### src/rtl/regbus_pkg.sv
// Shared definitions for the system register bus initiator: bus widths,
// FSM state encoding, the command record and a latency-load helper.
package regbus_pkg;

   localparam int REGBUS_ADDR_W  = 4;
   localparam int REGBUS_DATA_W  = 8;
   localparam int REGBUS_COUNT_W = 4;
   localparam int REGBUS_LAT_W   = 3;

   typedef enum logic [2:0] {
      IDLE,
      WSTB,
      RSTB,
      RWAIT,
      RESP
   } regbus_state_e;

   typedef struct packed {
      logic                      write;
      logic [REGBUS_ADDR_W-1:0]  addr;
      logic [REGBUS_DATA_W-1:0]  data;
      logic [REGBUS_COUNT_W-1:0] count;
   } regbus_cmd_t;

   // Value loaded into the latency counter so that it reaches zero on the
   // cycle the responder data is valid.
   function automatic logic [REGBUS_LAT_W-1:0] lat_load(input int latency);
      return REGBUS_LAT_W'(latency - 1);
   endfunction

endpackage

### src/rtl/regbus_initiator.sv
// Register bus initiator: converts valid/ready commands into single-cycle
// read/write strobes on the 4-bit-address / 8-bit-data register bus and
// returns read data (single or burst) on a valid/ready response channel.
// Optional build macro REGBUS_WRITE_READBACK_EN: every write is followed by a
// read of the same address whose data is returned as one response.
module regbus_initiator
   import regbus_pkg::*;
#(
   parameter int READ_LATENCY = 1,
   parameter int ADDR_W       = REGBUS_ADDR_W
)(
   input  logic                      clk,
   input  logic                      reset_n,
   input  logic                      cmd_valid,
   output logic                      cmd_ready,
   input  logic                      cmd_write,
   input  logic [ADDR_W-1:0]         cmd_addr,
   input  logic [REGBUS_DATA_W-1:0]  cmd_data,
   input  logic [REGBUS_COUNT_W-1:0] cmd_count,
   output logic                      rsp_valid,
   input  logic                      rsp_ready,
   output logic [REGBUS_DATA_W-1:0]  rsp_data,
   output logic                      rsp_last,
   output logic [ADDR_W-1:0]         a,
   output logic [REGBUS_DATA_W-1:0]  d_d,
   input  logic [REGBUS_DATA_W-1:0]  d_q,
   output logic                      read_strobe,
   output logic                      write_strobe,
   output logic                      busy
);

   localparam logic [REGBUS_LAT_W-1:0]   LAT_LOAD  = lat_load(READ_LATENCY);
   localparam logic [ADDR_W-1:0]         ADDR_STEP = ADDR_W'(1);
   localparam logic [REGBUS_COUNT_W-1:0] BEAT_STEP = REGBUS_COUNT_W'(1);
   localparam logic [REGBUS_LAT_W-1:0]   LAT_STEP  = REGBUS_LAT_W'(1);

   regbus_state_e               r_state;
   logic                        r_cmd_ready;
   logic                        r_busy;
   logic                        r_read_strobe;
   logic                        r_write_strobe;
   logic [ADDR_W-1:0]           r_a;
   logic [REGBUS_DATA_W-1:0]    r_d_d;
   logic [REGBUS_COUNT_W-1:0]   r_beats;
   logic [REGBUS_LAT_W-1:0]     r_lat_cnt;
   logic                        r_rsp_valid;
   logic [REGBUS_DATA_W-1:0]    r_rsp_data;
   logic                        r_rsp_last;
   logic                        w_accept;
   logic                        w_rsp_fire;

   assign w_accept   = r_cmd_ready & cmd_valid;
   assign w_rsp_fire = r_rsp_valid & rsp_ready;

   // Command sequencer; every bus and handshake output is a register so the
   // strobes are glitch-free single-cycle pulses.
   always_ff @(posedge clk or negedge reset_n) begin
      if (!reset_n) begin
         r_state        <= IDLE;
         r_cmd_ready    <= 1'b0;
         r_busy         <= 1'b0;
         r_read_strobe  <= 1'b0;
         r_write_strobe <= 1'b0;
         r_a            <= '0;
         r_d_d          <= '0;
         r_beats        <= '0;
         r_lat_cnt      <= '0;
         r_rsp_valid    <= 1'b0;
         r_rsp_data     <= '0;
         r_rsp_last     <= 1'b0;
      end else begin
         // Strobes are pulses: cleared unless a transition below re-arms one.
         r_read_strobe  <= 1'b0;
         r_write_strobe <= 1'b0;
         case (r_state)
            IDLE: begin
               r_cmd_ready <= 1'b1;
               r_busy      <= 1'b0;
               if (w_accept) begin
                  r_a         <= cmd_addr;
                  r_d_d       <= cmd_data;
                  r_beats     <= cmd_count;
                  r_cmd_ready <= 1'b0;
                  r_busy      <= 1'b1;
                  if (cmd_write) begin
                     r_state        <= WSTB;
                     r_write_strobe <= 1'b1;
                  end else begin
                     r_state       <= RSTB;
                     r_read_strobe <= 1'b1;
                  end
               end
            end
            WSTB: begin
`ifdef REGBUS_WRITE_READBACK_EN
               // Read the just-written register back as a one-beat burst.
               r_beats       <= '0;
               r_state       <= RSTB;
               r_read_strobe <= 1'b1;
`else
               r_state     <= IDLE;
               r_cmd_ready <= 1'b1;
               r_busy      <= 1'b0;
`endif
            end
            RSTB: begin
               r_lat_cnt <= LAT_LOAD;
               r_state   <= RWAIT;
            end
            RWAIT: begin
               if (r_lat_cnt == '0) begin
                  r_rsp_data  <= d_q;
                  r_rsp_last  <= (r_beats == '0);
                  r_rsp_valid <= 1'b1;
                  r_state     <= RESP;
               end else begin
                  r_lat_cnt <= r_lat_cnt - LAT_STEP;
               end
            end
            RESP: begin
               if (w_rsp_fire) begin
                  r_rsp_valid <= 1'b0;
                  if (r_beats == '0) begin
                     r_state     <= IDLE;
                     r_cmd_ready <= 1'b1;
                     r_busy      <= 1'b0;
                  end else begin
                     // Address wraps naturally at the top of the map.
                     r_beats       <= r_beats - BEAT_STEP;
                     r_a           <= r_a + ADDR_STEP;
                     r_state       <= RSTB;
                     r_read_strobe <= 1'b1;
                  end
               end
            end
            default: begin
               r_state     <= IDLE;
               r_cmd_ready <= 1'b0;
               r_busy      <= 1'b0;
               r_rsp_valid <= 1'b0;
            end
         endcase
      end
   end

   assign cmd_ready    = r_cmd_ready;
   assign busy         = r_busy;
   assign read_strobe  = r_read_strobe;
   assign write_strobe = r_write_strobe;
   assign a            = r_a;
   assign d_d          = r_d_d;
   assign rsp_valid    = r_rsp_valid;
   assign rsp_data     = r_rsp_data;
   assign rsp_last     = r_rsp_last;

endmodule

### config.mk
export PLATFORM = asap7
export DESIGN_NAME = regbus_initiator
export DESIGN_NICKNAME = d
export VERILOG_FILES = /design/src/rtl/regbus_pkg.sv /design/src/rtl/regbus_initiator.sv
export SDC_FILE = /design/constraint.sdc
export NUM_CORES = 1
export LEC_CHECK = 0
export BUFFER_PORTS_ARGS = -buffer_cell BUFx3_ASAP7_75t_R
export CAP_MARGIN = 5
export CORE_ASPECT_RATIO = 0.6
export CORE_MARGIN = 0.5
export CORE_UTILIZATION = 49
export CORNER = TC
export DETAILED_ROUTE_END_ITERATION = 10
export MAX_ROUTING_LAYER = M5
export PLACE_DENSITY = 0.78
export SYNTH_ARGS = -nofsm -noshare
export SYNTH_HDL_FRONTEND = slang
export SYNTH_SLANG_ARGS = --single-unit
### constraint.sdc
# times in ps, capacitances in fF
create_clock -name clk -period 250 [get_ports clk]
set_clock_uncertainty 10 [all_clocks]
set_input_delay 62.5 -clock clk [delete_from_list [all_inputs] [get_ports clk]]
set_output_delay 62.5 -clock clk [all_outputs]
set_load 1 [all_outputs]
==> impl_metrics.json, run 1 <==
{
  "routed_wl_um": 561,
  "vias_per_cell": 6.39,
  "initial_core_util_pct": 51.2,
  "cts_max_level": 2,
  "io_pins": 55,
  "utilization_pct": 68.6,
  "nets": 336,
  "drc_errors": 0,
  "hold_path_class": "input pin to async pin",
  "syn_area_um2": 28.2,
  "yosysSeqAreaShare_pct": 48.4,
  "period_needed_ps": 252,
  "rr_worst_depth": 5,
  "p_total_w": 0.000968,
  "synth_area_leaders": "DFFASRHQNx1 48%, OA21x2 6.2%, INVx1 5.3%, AO21x1 4.7%, NAND2x1 4.0%",
  "report.final.slew_viol_count": 0,
  "root_buffer": "BUFx2",
  "synth-main-ff-cell": "DFFASRHQNx1",
  "die_h_um": 6.88,
  "clk_pin_slew_ps": 33,
  "start_kind": "flip-flop",
  "yosysUniqueCellTypes": 33,
  "grt_max_degree": 37,
  "vias": 2238,
  "cts_tree": "built",
  "die_area_um2": 74.2,
  "drt-pass1-iter-count": 2,
  "drtAntennaViolNets": 0,
  "yosys_warnings": 1,
  "setup_ws_ps": -1.59,
  "avgSynthCellArea_um2": 0.144,
  "grt_pass1_vias": 2076,
  "crit_type": "flip-flop to flip-flop",
  "hold_viol_final": 0,
  "rsz0062_at_grt": "true",
  "antenna_cells": 0,
  "violations": "negative setup slack",
  "row_count": 21,
  "status": "finished, violations left",
  "synth_top_area_share_pct": 48.4,
  "core-area_um2": 55.1,
  "cp.arrival_ps": 289,
  "worst_pin_slew_ps": 113,
  "async_reset_ff_share_pct": 100,
  "wl_per_cell_um": 1.60,
  "synth_top_area_cell": "DFFASRHQNx1",
  "place_congestion": 0.625,
  "grt-ovfl-total": 0,
  "numCtsBuffers": 5,
  "relSlewSlack_pct": 64.8,
  "drive_gt1_share_pct": 45.5,
  "cts.sinks": 36,
  "grt_pass1_wl_um": 921,
  "power_leakage_nw": 28.4,
  "drtIter0Drc": 68,
  "cts.path.max_buffers": 2,
  "dp.cells": 336,
  "synth_most_common_cell": "DFFASRHQNx1",
  "postCtsHoldBufs": 0,
  "fin_crit_sh_pct": 101,
  "setup_viol": 1,
  "grt_usage_pct": 12.8,
  "max_cap_viol_count": 0,
  "ir_drop_mv": 11.2,
  "crit_fanout": 9,
  "clkLatencyLatePin_ps": 52,
  "synth_common_cells": "36 x DFFASRHQNx1, 34 x INVx1, 17 x OA21x2, 15 x AO21x1, 13 x NAND2x1",
  "fmax_mhz": 3970,
  "syn_inst": 196,
  "syn_to_final_growth_pct": 34.1,
  "fin_cells": 350,
  "post-dp-hpwl_um": 426,
  "die_w_um": 10.8,
  "ys_seq_elements": 36,
  "io_buffers": 54,
  "worst_ep_required_time_ps": 288,
  "cp-end-kind": "flip-flop",
  "powerDensity_mw_per_mm2": 25600
}
-- per-layer routing --
layer	GRT usage, %	wire length [um]	vias up
M1	-	-	840
M6	-	0	0
M2	27.1	228	1177
M7	-	0	-
M4	3.31	73	35
M3	16.0	239	186
M5	2.80	19	0
-- worst paths after layout --
kind                               from          end  slack [ps]
max in group asynchronous       reset_n  rsp_data[3]         189
setup reg to reg             r_state[2]   r_state[1]          -2
hold / removal                  reset_n   r_beats[2]           6
setup / recovery             r_state[2]   r_state[1]          -2
hold reg to reg                    busy         busy          45
min in group clk           cmd_count[3]   r_beats[3]          14
-- logic make-up after synthesis --
kind of cell / synth area share (%)
AOI/OAI and AO/OA: 23.4
other: 0.155
DFF: 48.4
buffers and inverters: 9.15
and+or+nand+nor: 18.9
-- area by class of cell --
class / instances / area (um2)
fillers: 305 / 17.3
clock buffers: 8 / 0.685
multi-input cells: 113 / 12.0
well taps: 42 / 1.22
tie cells: 36 / 1.57
repair buffers: 78 / 6.98
flip-flops and latches: 36 / 13.6
inverters: 37 / 1.69
-- report_power, final --
part,internal [W],total (W),switching [W]
Clock,0.0000415,0.0000954,0.0000539
Combinational,0.000300,0.000558,0.000258
Sequential,0.000267,0.000315,0.0000482
-- what timing repair did --
| item | 4_1_cts | 5_1_grt |
|---|---|---|
| setup buffers | 4 | 1 |
| cloned | 0 | 1 |
| pin swaps | 0 | 1 |
| endpoints found under the setup margin | 13 | 12 |
| resized for setup | 3 | 1 |
-- metrics by stage --
step	instance area [um2]	setup slack (ps)	hold slack, ps	TNS (ps)
finish	37.8	-1.59	6.05	-1.59
CTS	37.6	0.188	8.80	0
global placement	36.5	-3.81	46.7	-11.8
global route	37.8	-3.26	7.28	-7.27
floorplan	29.7	-4.12	31.3	-4.12
detailed placement	36.5	-8.59	47.5	-29.8
-- sequential cells by signal, indices dropped and copies added, names as in the netlist --
name,count
rsp_data,8
a,4
busy,1
rsp_valid,1
rsp_last,1
r_lat_cnt,3
read_strobe,1
cmd_ready,1
r_beats,4
write_strobe,1
d_d,8
r_state,3
-- cells in the final DEF, fill, tap and decap left out, types with 2 or more instances in the layout --
| cell type | netlist | routed |
|---|---|---|
| BUFx3 | 3 | 74 |
| DFFASRHQNx1 | 36 | 36 |
| TIEHIx1 | 1 | 36 |
| INVx1 | 34 | 32 |
| OA21x2 | 17 | 17 |
| AO21x1 | 15 | 15 |
| AND2x2 | 12 | 12 |
| NAND2x1 | 13 | 12 |
| BUFx2 | 3 | 8 |
| AND4x1 | 7 | 7 |
| INVx2 | 3 | 5 |
| OAI21x1 | 5 | 5 |
| OA211x2 | 5 | 5 |
| OA22x2 | 5 | 5 |
| AND3x1 | 4 | 4 |
| OAI22x1 | 4 | 4 |
| OR3x1 | 4 | 4 |
| NOR2x1 | 3 | 3 |
| AOI21x1 | 3 | 3 |
| BUFx6f | 3 | 3 |
| NAND2x2 | 1 | 2 |
| OR2x2 | 2 | 2 |
| OR4x1 | 3 | 2 |
-- critical path, cell delays in order, from the launching register on --
cell         delay (ps)
DFFASRHQNx1          74
AND2x2               29
AO32x2               51
BUFx3                29
OA211x2              31
AO21x1               22
Note: power is estimated with default switching activity, not from simulation.
==> run 2: changes to the inputs <==
--- a/config.mk
+++ b/config.mk
@@ -9,11 +9,10 @@
 export CAP_MARGIN = 5
 export CORE_ASPECT_RATIO = 0.6
 export CORE_MARGIN = 0.5
-export CORE_UTILIZATION = 49
+export CORE_UTILIZATION = 35
 export CORNER = TC
 export DETAILED_ROUTE_END_ITERATION = 10
 export MAX_ROUTING_LAYER = M5
-export PLACE_DENSITY = 0.78
 export SYNTH_ARGS = -nofsm -noshare
 export SYNTH_HDL_FRONTEND = slang
 export SYNTH_SLANG_ARGS = --single-unit
==> impl_metrics.json, run 2 (synthesis gave the netlist of run 1 again) <==
{
  "cts_tree": "built",
  "antenna_cells": 0,
  "rsz0062_at_grt": "true",
  "drt-pass1-iter-count": 3,
  "switchingPower_w": 0.000369,
  "drive_gt1_share_pct": 46.2,
  "syn_to_final_growth_pct": 37.8,
  "core-area_um2": 77.6,
  "ir_drop_mv": 6.05,
  "clock_power_share_pct": 11.7,
  "switching_share_pct": 36.4,
  "die_h_um": 7.95,
  "grt_max_degree": 37,
  "crit_fanout": 10,
  "drc_errors": 0,
  "fin_setup_tns_ps": 0,
  "cts.path.max_buffers": 2,
  "final_common_cell": "BUFx3",
  "initial_core_util_pct": 36.3,
  "hold_viol_final": 0,
  "grt_usage_pct": 9.99,
  "slowest_delay_ps": 76,
  "nets": 340,
  "cts_max_level": 2,
  "crit_buf_inv": 1,
  "worst_ep_required_time_ps": 280,
  "critPathLaunch": "r_lat_cnt[0]",
  "hold_path_class": "input pin to async pin",
  "die_w_um": 12.6,
  "p_comb_share_pct": 57.4,
  "powerDensity_mw_per_mm2": 26000,
  "rrSetupSlack_ps": 4,
  "setup_viol": 0,
  "critical-path-slowest-cell": "DFFASRHQNx1",
  "grt-ovfl-total": 0,
  "routed_wl_um": 574,
  "power_leakage_nw": 29.8,
  "mostFrequentLayoutCells": "74 x BUFx3, 36 x DFFASRHQNx1, 36 x TIEHIx1, 33 x INVx1, 17 x OA21x2",
  "vias_per_cell": 6.04,
  "numCtsBuffers": 5,
  "post-dp-hpwl_um": 428,
  "fin_crit_sh_pct": 98.4,
  "die_area_um2": 100,
  "worstReg2RegEnd": "rsp_data[6]",
  "start_kind": "flip-flop",
  "cp-end-kind": "flip-flop",
  "clkLatencyLatePin_ps": 56,
  "cp.arrival_ps": 276,
  "grt_pass1_vias": 1995,
  "drtAntennaViolNets": 0,
  "relSlewSlack_pct": 65.0,
  "cts.sinks": 36,
  "row_count": 25,
  "io_buffers": 54,
  "vias": 2187,
  "setup_ws_ps": 3.99,
  "setup.worst_path.end": "rsp_data[6]",
  "place_congestion": 0.578,
  "path_cells": "NAND2x1 > OR5x1 > BUFx6f > NAND2x1 > OA21x2",
  "report.final.slew_viol_count": 0,
  "worst_pin_slew_ps": 112,
  "pre_cts_ws_ps": -5.36,
  "rr_worst_depth": 5,
  "wl_per_cell_um": 1.59,
  "rr_startpoint": "r_lat_cnt[0]",
  "cp_num_cells": 5,
  "seqPwrFrac_pct": 30.9,
  "period_needed_ps": 246,
  "root_buffer": "BUFx4",
  "clk_pin_slew_ps": 23,
  "crit_type": "flip-flop to flip-flop",
  "io_pins": 55,
  "fmax_mhz": 4060,
  "crit_top_cell": "NAND2x1",
  "crit_family": "simple AND/OR/NAND/NOR gates",
  "status": "complete, no violations",
  "max_cap_viol_count": 0,
  "p_int_w": 0.000643,
  "grt_pass1_wl_um": 959,
  "drtIter0Drc": 72
}
run 2: per-stage QoR:
| step | cells | total power (W) | instance area, um2 | utilization [%] | hold slack (ps) |
|---|---|---|---|---|---|
| final | 362 | 0.00101 | 38.9 | 50.0 | 7.23 |
| after CTS | 357 | 0.000991 | 38.2 | 49.2 | 9.91 |
| after detailed placement | 345 | 0.000860 | 36.9 | 47.5 | 47.5 |
| after global routing | 362 | 0.00105 | 38.9 | 50.0 | 9.10 |
| after global placement | 345 | 0.000858 | 36.9 | 47.5 | 47.5 |
| after floorplan | 231 | 0.000685 | 29.7 | - | 31.3 |
run 2: per-layer routing:
layer  GRT usage, %  part of all wire, %  vias to the layer above  wire, um
M1                -                    -                      848         -
M2             20.1                   47                     1177       271
M3             12.7                   40                      131       230
M4             2.82                  9.1                       31        52
M5             2.14                  3.7                        0        21
M6                -                    0                        0         0
M7                -                    0                        -         0
run 2: worst min-delay path by stage:
| stage | from | end | cells past startpoint |
|---|---|---|---|
| floorplan | reset_n | a[0] | 0 |
| global placement | a[2] | a[2] | 1 |
| detailed placement | busy | busy | 1 |
| CTS | reset_n | rsp_data[4] | 1 |
| global route | reset_n | rsp_data[1] | 1 |
| finish | reset_n | rsp_data[7] | 1 |
run 2: power by group through the flow:
| stage | Clock [W] | Combinational (W) | Sequential, W |
|---|---|---|---|
| after floorplan | 0 | 0.000361 | 0.000323 |
| after global placement | 0 | 0.000535 | 0.000323 |
| after detailed placement | 0 | 0.000537 | 0.000323 |
| after CTS | 0.000121 | 0.000557 | 0.000314 |
| after global routing | 0.000124 | 0.000609 | 0.000317 |
| final | 0.000118 | 0.000580 | 0.000313 |
run 2: area by class of cell:
type                       count  area (um2)
clock buffer                   6       0.714
clock inverter                 2       0.160
fill                         415        38.8
inverter                      37        1.68
multi-input combinational    113        12.1
sequential                    36        13.6
tap                           50        1.46
tie                           36        1.57
timing repair buffer          82        7.57
run 2: timing repair:
| action | 4_1_cts | 5_1_grt |
|---|---|---|
| gates cloned | 0 | 1 |
| resized for setup | 1 | 6 |
| hold buffers | 0 | 0 |
| setup endpoints to repair | 10 | 20 |
| hold endpoints to repair | 0 | 0 |
| setup buffers | 4 | 4 |
| pin swaps | 0 | 1 |
run 2: worst reg2reg max path, delay by kind of cell (launching register included):
kind / cells / stage delay [ps]
AND/OR/NAND/NOR: 3 / 90
buffers and inverters: 1 / 29
flip-flops: 1 / 76
AO/OA/AOI/OAI: 1 / 23
